## config.mk

```make
export PLATFORM = asap7
export DESIGN_NAME = multicycle_control_fsm
export DESIGN_NICKNAME = d
export VERILOG_FILES = /design/src/rtl/multicycle_control_fsm_pkg.sv /design/src/rtl/mem_wait_timer.sv /design/src/rtl/multicycle_control_fsm.sv
export SDC_FILE = /design/constraint.sdc
export NUM_CORES = 1
export LEC_CHECK = 0
export BUFFER_PORTS_ARGS = -buffer_cell BUFx3_ASAP7_75t_R
export CAP_MARGIN = 20
export CORE_MARGIN = 2
export CORE_UTILIZATION = 52
export CORNER = TC
export CTS_CLUSTER_DIAMETER = 20
export DETAILED_ROUTE_END_ITERATION = 8
export PLACE_DENSITY = 0.9
export SLEW_MARGIN = 20
export SYNTH_ARGS = -nofsm -noshare
export SYNTH_HDL_FRONTEND = slang
export SYNTH_SLANG_ARGS = --single-unit
```

## constraint.sdc

```tcl
# times in ps, capacitances in fF
create_clock -name clk -period 570 [get_ports clk]
set_input_delay 28.5 -clock clk [delete_from_list [all_inputs] [get_ports clk]]
set_output_delay 28.5 -clock clk [all_outputs]
set_load 2 [all_outputs]
```

## src/rtl/multicycle_control_fsm_pkg.sv

```systemverilog
// Shared definitions for the multi-cycle RISC-V control FSM:
// opcode constants, state encoding and datapath mux select codes.
package multicycle_control_fsm_pkg;

  // RV32I major opcodes (inst[6:0])
  localparam logic [6:0] OP_LOAD      = 7'b0000011;
  localparam logic [6:0] OP_STORE     = 7'b0100011;
  localparam logic [6:0] OP_ARITH     = 7'b0110011;
  localparam logic [6:0] OP_ARITH_IMM = 7'b0010011;
  localparam logic [6:0] OP_BRANCH    = 7'b1100011;
  localparam logic [6:0] OP_JAL       = 7'b1101111;
  localparam logic [6:0] OP_JALR      = 7'b1100111;
  localparam logic [6:0] OP_ECALL     = 7'b1110011;

  typedef enum logic [3:0] {
    S_IF       = 4'd0,
    S_ID       = 4'd1,
    S_MEM_ADDR = 4'd2,
    S_MEM_RD   = 4'd3,
    S_MEM_WB   = 4'd4,
    S_MEM_WR   = 4'd5,
    S_EXEC_R   = 4'd6,
    S_EXEC_I   = 4'd7,
    S_ALU_WB   = 4'd8,
    S_BRANCH   = 4'd9,
    S_JAL      = 4'd10,
    S_JALR     = 4'd11,
    S_ECALL    = 4'd12,
    S_HALT     = 4'd13
  } state_t;

  // register write-back source
  localparam logic [1:0] WB_ALUOUT = 2'd0;
  localparam logic [1:0] WB_MDR    = 2'd1;
  localparam logic [1:0] WB_PC     = 2'd2;

  // PC source
  localparam logic [1:0] PCS_ALU    = 2'd0;
  localparam logic [1:0] PCS_ALUOUT = 2'd1;

  // ALU A source
  localparam logic [1:0] SRCA_PC     = 2'd0;
  localparam logic [1:0] SRCA_RS1    = 2'd1;
  localparam logic [1:0] SRCA_OLD_PC = 2'd2;

  // ALU B source
  localparam logic [1:0] SRCB_RS2  = 2'd0;
  localparam logic [1:0] SRCB_FOUR = 2'd1;
  localparam logic [1:0] SRCB_IMM  = 2'd2;

  // ALU control class
  localparam logic [1:0] ALUOP_ADD   = 2'b00;
  localparam logic [1:0] ALUOP_BR    = 2'b01;
  localparam logic [1:0] ALUOP_FUNCT = 2'b10;

endpackage

```

## src/rtl/mem_wait_timer.sv

```systemverilog
// Memory wait-cycle counter with optional timeout.
//   clk, reset : clock, async active-low reset
//   en         : FSM is in a wait state and memory is not ready
//   timeout    : this cycle is the MEM_TIMEOUT-th unserved wait cycle
// The count clears whenever en is low, so every wait state starts from 0.
module mem_wait_timer #(
  parameter int MEM_TIMEOUT = 0,
  parameter int TIMEOUT_W   = 8
) (
  input  logic clk,
  input  logic reset,
  input  logic en,
  output logic timeout
);

  localparam logic [TIMEOUT_W-1:0] CNT_MAX = '1;

  logic [TIMEOUT_W-1:0] count;

  always_ff @(posedge clk or negedge reset) begin
    if (!reset)            count <= '0;
    else if (!en)          count <= '0;
    else if (count != CNT_MAX) count <= count + TIMEOUT_W'(1);
  end

  generate
    if (MEM_TIMEOUT > 0) begin : g_timeout
      // count holds the wait cycles already spent; this one is number count+1
      localparam logic [TIMEOUT_W-1:0] LIMIT = TIMEOUT_W'(MEM_TIMEOUT - 1);
      assign timeout = en && (count >= LIMIT);
    end else begin : g_no_timeout
      assign timeout = 1'b0;
    end
  endgenerate

endmodule

```

## src/rtl/multicycle_control_fsm.sv

```systemverilog
// Control FSM for the multi-cycle RISC-V datapath.
//   inputs : part_of_inst (opcode from IR), mem_ready, bcond, halt_req
//   outputs: PC/memory/IR/regfile enables, mux selects, alu_op,
//            status is_ecall, halted, sticky illegal_inst and mem_err
// Outputs decode the registered state; only IF's ir_write/pc_write
// depend on mem_ready in the same cycle.
module multicycle_control_fsm
  import multicycle_control_fsm_pkg::*;
#(
  parameter int ALU_OP_W      = 2,
  parameter int MEM_TIMEOUT   = 0,
  parameter int TIMEOUT_W     = 8,
  parameter bit ECALL_HALT_EN = 1'b1
) (
  input  logic                clk,
  input  logic                reset,
  input  logic [6:0]          part_of_inst,
  input  logic                mem_ready,
  input  logic                bcond,
  input  logic                halt_req,
  output logic                pc_write,
  output logic                pc_write_cond,
  output logic                i_or_d,
  output logic                mem_read,
  output logic                mem_write,
  output logic                ir_write,
  output logic [1:0]          wb_sel,
  output logic [1:0]          pc_source,
  output logic [ALU_OP_W-1:0] alu_op,
  output logic [1:0]          alu_src_a,
  output logic [1:0]          alu_src_b,
  output logic                reg_write,
  output logic                is_ecall,
  output logic                halted,
  output logic                illegal_inst,
  output logic                mem_err
);

  state_t state;
  logic   waiting, timeout;
  logic   unused_bcond;

  // bcond qualifies pc_write_cond inside the datapath, not here
  assign unused_bcond = bcond;

  assign waiting = (state == S_IF || state == S_MEM_RD || state == S_MEM_WR) && !mem_ready;

  mem_wait_timer #(
    .MEM_TIMEOUT (MEM_TIMEOUT),
    .TIMEOUT_W   (TIMEOUT_W)
  ) u_timer (
    .clk     (clk),
    .reset   (reset),
    .en      (waiting),
    .timeout (timeout)
  );

  always_ff @(posedge clk or negedge reset) begin
    if (!reset) begin
      state        <= S_IF;
      illegal_inst <= 1'b0;
      mem_err      <= 1'b0;
    end else begin
      case (state)
        S_IF: begin
          if (mem_ready) state <= S_ID;
          else if (timeout) begin
            mem_err <= 1'b1;
            state   <= S_HALT;
          end
        end
        S_ID: begin
          case (part_of_inst)
            OP_LOAD, OP_STORE: state <= S_MEM_ADDR;
            OP_ARITH:          state <= S_EXEC_R;
            OP_ARITH_IMM:      state <= S_EXEC_I;
            OP_BRANCH:         state <= S_BRANCH;
            OP_JAL:            state <= S_JAL;
            OP_JALR:           state <= S_JALR;
            OP_ECALL:          state <= S_ECALL;
            default: begin
              illegal_inst <= 1'b1;
              state        <= S_IF;
            end
          endcase
        end
        S_MEM_ADDR: state <= (part_of_inst == OP_LOAD) ? S_MEM_RD : S_MEM_WR;
        S_MEM_RD: begin
          if (mem_ready) state <= S_MEM_WB;
          else if (timeout) begin
            mem_err <= 1'b1;
            state   <= S_HALT;
          end
        end
        S_MEM_WR: begin
          if (mem_ready) state <= S_IF;
          else if (timeout) begin
            mem_err <= 1'b1;
            state   <= S_HALT;
          end
        end
        S_EXEC_R, S_EXEC_I: state <= S_ALU_WB;
        S_ECALL:  state <= (ECALL_HALT_EN && halt_req) ? S_HALT : S_IF;
        S_HALT:   state <= S_HALT;
        default:  state <= S_IF;  // MEM_WB, ALU_WB, BRANCH, JAL, JALR
      endcase
    end
  end

  always_comb begin
    pc_write      = 1'b0;
    pc_write_cond = 1'b0;
    i_or_d        = 1'b0;
    mem_read      = 1'b0;
    mem_write     = 1'b0;
    ir_write      = 1'b0;
    wb_sel        = WB_ALUOUT;
    pc_source     = PCS_ALU;
    alu_op        = ALU_OP_W'(ALUOP_ADD);
    alu_src_a     = SRCA_PC;
    alu_src_b     = SRCB_RS2;
    reg_write     = 1'b0;
    is_ecall      = 1'b0;
    halted        = 1'b0;
    case (state)
      S_IF: begin
        mem_read  = 1'b1;
        alu_src_b = SRCB_FOUR;
        ir_write  = mem_ready;
        pc_write  = mem_ready;
      end
      S_ID: begin
        // precompute old_pc + imm into ALUOut for branch/JAL targets
        alu_src_a = SRCA_OLD_PC;
        alu_src_b = SRCB_IMM;
      end
      S_MEM_ADDR: begin
        alu_src_a = SRCA_RS1;
        alu_src_b = SRCB_IMM;
      end
      S_MEM_RD: begin
        mem_read = 1'b1;
        i_or_d   = 1'b1;
      end
      S_MEM_WB: begin
        reg_write = 1'b1;
        wb_sel    = WB_MDR;
      end
      S_MEM_WR: begin
        mem_write = 1'b1;
        i_or_d    = 1'b1;
      end
      S_EXEC_R: begin
        alu_src_a = SRCA_RS1;
        alu_op    = ALU_OP_W'(ALUOP_FUNCT);
      end
      S_EXEC_I: begin
        alu_src_a = SRCA_RS1;
        alu_src_b = SRCB_IMM;
        alu_op    = ALU_OP_W'(ALUOP_FUNCT);
      end
      S_ALU_WB: reg_write = 1'b1;
      S_BRANCH: begin
        alu_src_a     = SRCA_RS1;
        alu_op        = ALU_OP_W'(ALUOP_BR);
        pc_write_cond = 1'b1;
        pc_source     = PCS_ALUOUT;
      end
      S_JAL: begin
        // PC already holds PC+4 from IF, so it is the link value
        reg_write = 1'b1;
        wb_sel    = WB_PC;
        pc_write  = 1'b1;
        pc_source = PCS_ALUOUT;
      end
      S_JALR: begin
        // rd and PC update on the same edge: rd captures the old PC (PC+4)
        alu_src_a = SRCA_RS1;
        alu_src_b = SRCB_IMM;
        pc_write  = 1'b1;
        reg_write = 1'b1;
        wb_sel    = WB_PC;
      end
      S_ECALL:  is_ecall = 1'b1;
      S_HALT:   halted   = 1'b1;
      default: ;
    endcase
  end

endmodule
```

==> impl_metrics.csv, run 1 <==
group,metric,value,unit
power_and_ir_drop,pwr-share-seq,0.176,
detailed_routing,vias_per_cell,5.647,
cells_and_area,area_delta_synth_final,36.47,%
worst_setup_path,crit_type,"flip-flop to output pin",
cells_and_area,post_layout_nonfiller_instances,153,
yosys,netlist_instances,89,
worst_setup_path,startpoint_type,"flip-flop",
worst_setup_path,worst_path_dominant_cell_family,"flip-flops",
worst_setup_path,crit_slowest_cell,"DFFASRHQNx1",
yosys,ys_warn_count,1,
worst_setup_path,path_cells,"XOR2x1, AND2x2, AO21x1, AO32x1, BUFx3",
sta,clock_skew,2.139,ps
sta,fin_hold_ws,13.95,ps
power_and_ir_drop,p_clk_frac,0.140,
cells_and_area,layout-drive-gt1-share,0.4878,
detailed_routing,wl_m4,19,microns
sta,hold_viol,0,
yosys,ys_ff_latch,5,
power_and_ir_drop,peakVddDrop,2827,uV
floorplan,fp-row-count,15,
place,gp_congestion,0.5299,
detailed_routing,wl_m2,80,microns
worst_setup_path,cp-startpoint,"state[1]",
worst_setup_path,arrival,293,ps
clock_network,cts_sinks,5,
power_and_ir_drop,intPower,0.00007000,W
yosys,yosys-top-cells-count,"11 x AND2x2, 10 x AND3x1, 9 x AO21x1, 9 x INVx1",
power_and_ir_drop,p_sw,0.00005207,W
sta,period_needed,321.5,ps
floorplan,dieHeight,8.305,microns
yosys,synth_top_area_frac,0.1967,
grt,grt-ovfl-total,0,
worst_setup_path,setup.worst_path.end,"alu_src_b[1]",
worst_setup_path,reg2reg_to,"state[1]",
grt,grt_pass1_vias,856,
place,place_area,12.58,sq um
floorplan,ioPinCount,33,
cells_and_area,design_area,13.15,sq um
floorplan,die_w,8.305,microns
worst_setup_path,cp_max_fo,13,
sta,fmax,3110,MHz
power_and_ir_drop,switching_share,0.4265,
power_and_ir_drop,leakagePower,12.03,nW
sta,rsz0062_at_grt,"no",
outcome,status,"completed",
clock_network,clock_path_buffers,2,
place,dp.cells,147,
detailed_routing,drt-total-wl,237,microns
sta,setup_viol,0,
yosys,synth_simple_gate_area_share,0.3585,
yosys,yosysMostFrequentCell,"AND2x2",
worst_setup_path,reg2reg_from,"state[1]",
worst_setup_path,critPathMaxStageDelay,106,ps
floorplan,dieArea,68.97,sq um
detailed_routing,antenna_left,0,
yosys,netlist_top_cells_area,"DFFASRHQNx1 20%, AND2x2 10%, AND3x1 9.1%",
floorplan,core,17.06,sq um
yosys,synth_fa_ha_area_frac,0,
worst_setup_path,r2r_slack,282,ps
run,cap_violations,0,
sta,min_period_over_period,0.5641,
floorplan,start_util,0.5649,
yosys,async_flop_share,1.000,
power_and_ir_drop,power.total,0.0001221,W
clock_network,cts_tree,"done",
sta,fin_tns_setup,0,ps
grt,grt_use_total,0.04190,
sta,worst_slew_pin_slew,122.2,ps
yosys,synth_area,9.637,sq um
place,portBuffers,29,
worst_setup_path,end_kind,"output pin",
worst_setup_path,worstPathRequired,542,ps
place,dp_hpwl,207.8,microns
detailed_routing,post-route-drc-count,0,
min_path,hp-class,"input pin to asynchronous set/reset pin",
clock_network,clk_transition_reported_paths,13,ps
detailed_routing,firstDrtPassIters,2,
clock_network,cts_root_buffer,"BUFx2",
clock_network,cts_buffers,3,
yosys,synth.distinct_cells,28,
grt,grt_pass1_wl,383,microns
yosys,yosys.area.top_type,"DFFASRHQNx1",
detailed_routing,dr.first_iter.drc_count,45,
cells_and_area,fillers,99,
worst_setup_path,critPathBufInv,1,
yosys,synth-main-ff-cell,"DFFASRHQNx1",
clock_network,htreeDepth,1,
yosys,avgSynthCellArea,0.1083,sq um
cells_and_area,diodes,0,
grt,grt_start_max_net_pins,14,
detailed_routing,wl_per_cell,1.549,microns
yosys,synthXorXnorAreaFrac,0.03480,
yosys,synth_comb_area_leader,"simple AND/OR/NAND/NOR gates",
power_and_ir_drop,power_frac_comb,0.684,
sta,slew_headroom,0.6183,
sta,drv_slew,0,
yosys,synth_compound_area_frac,0.2723,
worst_setup_path,path_depth,5,
yosys,seq_area_frac_synth,0.1967,
cells_and_area,nets,136,
detailed_routing,vias,864,
power_and_ir_drop,p_per_area,9284,nW/um^2
clock_network,clk_latency,36,ps
worst_setup_path,reg2reg_depth,5,
detailed_routing,m3_length,128,microns
-- cell usage in the layout (no fill, tap or decap), types with 5 or more instances in the layout --
| master | synthesis | layout |
|---|---|---|
| BUFx2 | 3 | 5 |
| AO21x1 | 9 | 9 |
| BUFx3 | 0 | 29 |
| AND2x2 | 11 | 11 |
| DFFASRHQNx1 | 5 | 5 |
| AND3x1 | 10 | 10 |
| INVx1 | 9 | 9 |
| OA21x2 | 5 | 5 |
| TIEHIx1 | 1 | 5 |
-- repair_timing --
item	CTS	global route
setup buffers	0	0
resized for setup	0	0
hold endpoints to repair	5	0
hold buffers	2	0
-- worst reg2reg max path, delay by kind of cell (launching register included) --
family                 cells  stage delay (ps)
DFF                        1              108
AOI/OAI and AO/OA          3               66
buffers and inverters      1               50
and+or+nand+nor            1               43
-- cell type report --
cell class              instances  area [sq um]  area share
multi-input cells              65         6.415      0.4878
well taps                      30        0.8748     0.06652
flip-flops and latches          5         1.895      0.1441
clock buffers                   4        0.4228     0.03215
repair buffers                 31         2.683      0.2040
tie cells                       7        0.3062     0.02328
inverters                      11        0.5540     0.04213
-- per-stage QoR --
stage	util	worst slack, ps
after global routing	0.7709	241.0
after global placement	0.7376	292.0
after floorplan	-	343.2
after CTS	0.7709	250.7
final	0.7709	248.5
after detailed placement	0.7376	286.1
-- metal layers --
layer | share of wire | up-vias | GRT usage
M5 | 0.034 | 0 | 0.01337
M4 | 0.080 | 18 | 0.01500
M3 | 0.54 | 50 | 0.09338
M1 | - | 361 | -
M7 | 0 | - | 0
M2 | 0.34 | 435 | 0.07948
M6 | 0 | 0 | 0
-- state kept, by name, indices dropped and copies added, names as in the netlist --
| register | count |
|---|---|
| illegal_inst | 1 |
| state | 4 |
-- logic make-up (layout without fill, tap and decap cells) --
group / Yosys count / count (layout)
xor gates and xnor gates: 2 / 2
and+or+nand+nor: 38 / 38
buffers and inverters: 17 / 46
DFF: 5 / 5
AOI/OAI and AO/OA: 25 / 25
other: 2 / 7
-- power by group through the flow --
stage | clock [W] | combinational, W | sequential, W
after CTS | 0.0000172 | 0.0000844 | 0.0000212
after floorplan | 0 | 0.0000698 | 0.0000150
after detailed placement | 0 | 0.0000839 | 0.0000214
after global placement | 0 | 0.0000831 | 0.0000214
final | 0.0000171 | 0.0000835 | 0.0000215
after global routing | 0.0000178 | 0.0000874 | 0.0000219
-- worst min-delay path by stage --
| stage | endpoint | slack [ps] | depth (start not counted) |
|---|---|---|---|
| after detailed placement | illegal_inst | 22 | 1 |
| final | state[1] | 14 | 3 |
| after CTS | state[1] | 13 | 3 |
| after floorplan | illegal_inst | 7 | 0 |
| after global placement | illegal_inst | 22 | 1 |
| after global routing | state[1] | 13 | 3 |
No activity file was read; power rests on OpenSTA's default activity.
==> run 2, diff against run 1 <==
--- a/config.mk
+++ b/config.mk
@@ -8,11 +8,11 @@
 export BUFFER_PORTS_ARGS = -buffer_cell BUFx3_ASAP7_75t_R
 export CAP_MARGIN = 20
 export CORE_MARGIN = 2
-export CORE_UTILIZATION = 52
+export CORE_UTILIZATION = 48
 export CORNER = TC
 export CTS_CLUSTER_DIAMETER = 20
 export DETAILED_ROUTE_END_ITERATION = 8
-export PLACE_DENSITY = 0.9
+export PLACE_DENSITY = 0.84
 export SLEW_MARGIN = 20
 export SYNTH_ARGS = -nofsm -noshare
 export SYNTH_HDL_FRONTEND = slang
==> constraint.sdc (replaced) <==
# times in ps, capacitances in fF
create_clock -name clk -period 300 [get_ports clk]
set_input_delay 15 -clock clk [delete_from_list [all_inputs] [get_ports clk]]
set_output_delay 15 -clock clk [all_outputs]
set_load 2 [all_outputs]
==> impl_metrics.csv, run 2 (synthesis gave the netlist of run 1 again) <==
group,metric,value,unit
run,cap_violations,0,
min_path,hp-class,"input pin to asynchronous set/reset pin",
sta,fin_tns_setup,0,ps
grt,grt_pass1_wl,400,microns
floorplan,start_util,0.5038,
worst_setup_path,startpoint_type,"flip-flop",
cells_and_area,multi_input_area,6.415,sq um
worst_setup_path,cp_max_fo,8,
detailed_routing,firstDrtPassIters,3,
place,portBuffers,29,
cells_and_area,regArea,1.895,sq um
clock_network,cts_sinks,5,
cells_and_area,mostFrequentLayoutCells,"32 x BUFx3, 11 x AND2x2, 10 x AND3x1",
clock_network,cts_setup_buffers,0,
power_and_ir_drop,p_per_area,16790,nW/um^2
place,dp_hpwl,216.9,microns
cells_and_area,layout-drive-gt1-share,0.5039,
power_and_ir_drop,leakagePower,12.64,nW
detailed_routing,vias,907,
cells_and_area,reg_top3,"state x4, illegal_inst x1",
clock_network,cts_buffers,3,
clock_network,cts_tree,"done",
worst_setup_path,path_cells,"XOR2x1, AND2x2, AO21x1, AO32x1, BUFx3",
worst_setup_path,crit_type,"flip-flop to output pin",
clock_network,clk_transition_reported_paths,12,ps
grt,grt-ovfl-total,0,
worst_setup_path,arrival,274,ps
worst_setup_path,critPathBufInv,1,
sta,setup_viol,0,
floorplan,dieArea,71.91,sq um
detailed_routing,vias_per_cell,5.704,
sta,slew_headroom,0.7003,
detailed_routing,drt-total-wl,253,microns
cells_and_area,final_common_cell,"BUFx3",
worst_setup_path,critPathMaxStageDelay,95,ps
floorplan,dieHeight,8.480,microns
worst_setup_path,crit_slowest_cell,"DFFASRHQNx1",
cells_and_area,fillers,120,
floorplan,die_w,8.480,microns
clock_network,cts_resized,0,
clock_network,cts_root_buffer,"BUFx2",
clock_network,clock_path_buffers,2,
floorplan,ioPinCount,33,
detailed_routing,wl_per_cell,1.591,microns
cells_and_area,largest_reg_flops,4,
detailed_routing,wl_m2,79,microns
cells_and_area,top_register,"state",
worst_setup_path,end_kind,"output pin",
power_and_ir_drop,peakVddDrop,5743,uV
sta,rsz0062_at_grt,"no",
detailed_routing,m3_length,129,microns
floorplan,fp-row-count,16,
sta,period_needed,288.8,ps
grt,grt_pass1_vias,882,
place,place_area,13.05,sq um
sta,min_period_over_period,0.9628,
grt,grt_start_max_net_pins,12,
grt,grt_use_total,0.04416,
sta,clock_skew,1.718,ps
cells_and_area,nets,140,
sta,hold_viol,0,
outcome,status,"completed",
detailed_routing,post-route-drc-count,0,
cells_and_area,area_delta_synth_final,39.95,%
detailed_routing,wl_m4,29,microns
cells_and_area,diodes,0,
floorplan,core,19.13,sq um
clock_network,clk_latency,35,ps
place,gp_congestion,0.5244,
sta,drv_slew,0,
detailed_routing,antenna_left,0,
worst_setup_path,worst_path_dominant_cell_family,"flip-flops",
sta,worst_slew_pin_slew,95.89,ps
clock_network,htreeDepth,1,
worst_setup_path,worstPathRequired,285,ps
detailed_routing,dr.first_iter.drc_count,13,
sta,fmax,3462,MHz
cells_and_area,design_area,13.49,sq um
==> run 2: metrics by stage <==
stage / cells / util / setup WS (ps) / hold slack, ps / total power (W)
after global routing: 159 / 0.7050 / 2.467 / 1.282 / 0.0002359
final: 159 / 0.7050 / 11.17 / 1.754 / 0.0002265
after CTS: 159 / 0.7050 / 10.79 / 1.589 / 0.0002281
after global placement: 153 / 0.6822 / 43.44 / 8.306 / 0.0002042
after floorplan: 94 / - / 73.24 / -6.163 / 0.0001611
after detailed placement: 153 / 0.6822 / 41.54 / 8.405 / 0.0002061
==> run 2: repair_timing <==
action	in CTS	in global routing
hold endpoints to repair	5	0
setup endpoints to repair	0	0
hold buffers	2	0
==> run 2: where the power goes <==
group	switching (W)	leakage (nW)	internal [W]
sequential	0.0000118	0.841	0.0000239
combinational	0.0000803	11.5	0.0000895
clock	0.00000759	0.273	0.0000133
==> run 2: path summary, 6_finish.rpt <==
path / end / slack [ps] / cells after the start / startpoint
min in group clk: state[1] / 22 / 4 / part_of_inst[0]
max: alu_src_b[1] / 11 / 5 / state[1]
min reg2reg: illegal_inst / 71 / 2 / illegal_inst
max reg2reg: state[0] / 37 / 5 / state[1]
min: state[3] / 2 / 3 / reset
max in group asynchronous: illegal_inst / 282 / 3 / reset
==> run 2: tightest hold or removal path, stage by stage <==
cell and delay [ps]:
BUFx2 14, BUFx3 14, BUFx2 22
==> run 2: layer usage <==
metal	vias to the layer above	track usage	part of all wire
M1	369	-	-
M2	455	0.08061	0.31
M3	65	0.09353	0.51
M4	18	0.01642	0.11
M5	0	0.02378	0.055
M6	0	0	0
M7	-	0	0
==> run 2: cell type report <==
type                       count  area share
tap                           32     0.06919
tie                            7     0.02270
timing repair buffer          35      0.2292
inverter                      11     0.04108
clock buffer                   4     0.02162
sequential                     5      0.1405
multi-input combinational     65      0.4757
==> run 3, diff against run 2 <==
--- a/config.mk
+++ b/config.mk
@@ -7,11 +7,12 @@
 export LEC_CHECK = 0
 export BUFFER_PORTS_ARGS = -buffer_cell BUFx3_ASAP7_75t_R
 export CAP_MARGIN = 20
-export CORE_MARGIN = 2
+export CORE_MARGIN = 1
 export CORE_UTILIZATION = 48
 export CORNER = TC
 export CTS_CLUSTER_DIAMETER = 20
 export DETAILED_ROUTE_END_ITERATION = 8
+export MAX_ROUTING_LAYER = M5
 export PLACE_DENSITY = 0.84
 export SLEW_MARGIN = 20
 export SYNTH_ARGS = -nofsm -noshare
==> impl_metrics.csv, run 3 (synthesis gave the netlist of run 1 again) <==
group,metric,value,unit
detailed_routing,drt-total-wl,214,microns
cells_and_area,reg_top3,"state x4, illegal_inst x1",
detailed_routing,wl_per_cell,1.346,microns
detailed_routing,firstDrtPassIters,2,
sta,rsz0062_at_grt,"no",
power_and_ir_drop,leakagePower,12.44,nW
sta,min_period_over_period,0.9361,
cells_and_area,regArea,1.895,sq um
grt,grt_pass1_wl,359,microns
cells_and_area,area_delta_synth_final,39.34,%
grt,grt_start_max_net_pins,12,
cells_and_area,post_layout_nonfiller_instances,159,
grt,grt_pass1_vias,849,
worst_setup_path,arrival,266,ps
sta,slew_headroom,0.7231,
outcome,status,"completed",
worst_setup_path,path_cells,"XOR2x1, AND2x2, AO21x1, AO32x1, BUFx3",
cells_and_area,largest_reg_flops,4,
floorplan,start_util,0.5038,
floorplan,dieHeight,6.480,microns
clock_network,cts_resized,0,
power_and_ir_drop,peakVddDrop,5986,uV
clock_network,clock_path_buffers,2,
floorplan,ioPinCount,33,
clock_network,clk_transition_reported_paths,12,ps
cells_and_area,utilization,0.7020,
place,gp_congestion,0.5359,
sta,fin_tns_setup,0,ps
cells_and_area,diodes,0,
worst_setup_path,critPathBufInv,1,
worst_setup_path,cp_max_fo,9,
sta,hold_viol,0,
detailed_routing,vias_per_cell,5.742,
detailed_routing,wl_m4,18,microns
worst_setup_path,crit_type,"flip-flop to output pin",
worst_setup_path,startpoint_type,"flip-flop",
cells_and_area,top_register,"state",
cells_and_area,nets,140,
floorplan,dieArea,41.99,sq um
detailed_routing,post-route-drc-count,0,
sta,setup_viol,0,
run,cap_violations,0,
sta,fmax,3561,MHz
clock_network,clk_latency,35,ps
detailed_routing,wl_m2,73,microns
grt,grt_use_total,0.08561,
sta,clock_skew,1.619,ps
place,dp.cells,153,
worst_setup_path,end_kind,"output pin",
sta,worst_slew_pin_slew,88.59,ps
detailed_routing,dr.first_iter.drc_count,8,
grt,grt-ovfl-total,0,
cells_and_area,layout-drive-gt1-share,0.5039,
clock_network,cts_buffers,3,
floorplan,fp-row-count,16,
cells_and_area,multi_input_area,6.415,sq um
worst_setup_path,crit_slowest_cell,"DFFASRHQNx1",
place,dp_hpwl,183.9,microns
floorplan,die_w,6.480,microns
cells_and_area,final_common_cell,"BUFx3",
floorplan,core,19.13,sq um
detailed_routing,m3_length,107,microns
sta,period_needed,280.8,ps
cells_and_area,fillers,132,
clock_network,cts_tree,"done",
worst_setup_path,worst_path_dominant_cell_family,"flip-flops",
min_path,hp-class,"input pin to asynchronous set/reset pin",
sta,drv_slew,0,
clock_network,cts_root_buffer,"BUFx2",
detailed_routing,vias,913,
cells_and_area,mostFrequentLayoutCells,"33 x BUFx3, 11 x AND2x2, 10 x AND3x1",
worst_setup_path,critPathMaxStageDelay,89,ps
power_and_ir_drop,power.total,0.0002255,W
worst_setup_path,worstPathRequired,285,ps
clock_network,htreeDepth,1,
clock_network,cts_sinks,5,
power_and_ir_drop,p_per_area,16800,nW/um^2
place,portBuffers,29,
detailed_routing,antenna_left,0,
==> run 3: routing by layer <==
| metal | vias to the layer above | global-route usage | part of all wire |
|---|---|---|---|
| M4 | 18 | 0.03200 | 0.084 |
| M1 | 370 | - | - |
| M7 | - | - | 0 |
| M2 | 466 | 0.1189 | 0.34 |
| M6 | 0 | - | 0 |
| M5 | 0 | 0.03381 | 0.065 |
| M3 | 59 | 0.1371 | 0.50 |
==> run 3: through the flow <==
stage	setup slack, ps	instance area, sq um	hold WS [ps]
floorplan	73.24	9.856	-6.163
global placement	48.51	12.99	8.351
detailed placement	47.16	12.99	8.731
CTS	19.14	13.43	1.869
global route	12.52	13.43	1.760
finish	19.16	13.43	2.230
==> run 3: cell type report <==
class,count,area share
Tie cell,7,0.02280
Clock buffer,4,0.02172
Timing Repair Buffer,35,0.2258
Inverter,11,0.04126
Sequential cell,5,0.1412
Tap cell,32,0.06949
Multi-Input combinational cell,65,0.4777
==> run 3: path summary, 6_finish.rpt <==
| path | from | endpoint | slack [ps] | depth (start not counted) |
|---|---|---|---|---|
| setup / recovery | state[1] | alu_src_b[1] | 19 | 5 |
| min in group clk | part_of_inst[0] | state[1] | 21 | 4 |
| hold reg to reg | illegal_inst | illegal_inst | 68 | 2 |
| max in group asynchronous | reset | illegal_inst | 282 | 3 |
| setup reg to reg | state[1] | state[0] | 48 | 5 |
| hold / removal | reset | state[0] | 2 | 3 |
==> run 3: power breakdown <==
| part | leakage [nW] | switching (W) | total [W] | internal, W |
|---|---|---|---|---|
| sequential | 0.841 | 0.0000116 | 0.0000355 | 0.0000239 |
| combinational | 11.3 | 0.0000795 | 0.000169 | 0.0000892 |
| clock | 0.273 | 0.00000797 | 0.0000213 | 0.0000133 |
==> run 3: tightest hold or removal path: stages <==
cell and delay (ps):
BUFx2 13, BUFx3 14, BUFx2 23
==> run 3: what timing repair did <==
action	4_1_cts	5_1_grt
hold endpoints to repair	5	0
hold buffers	2	0
setup buffers	0	0
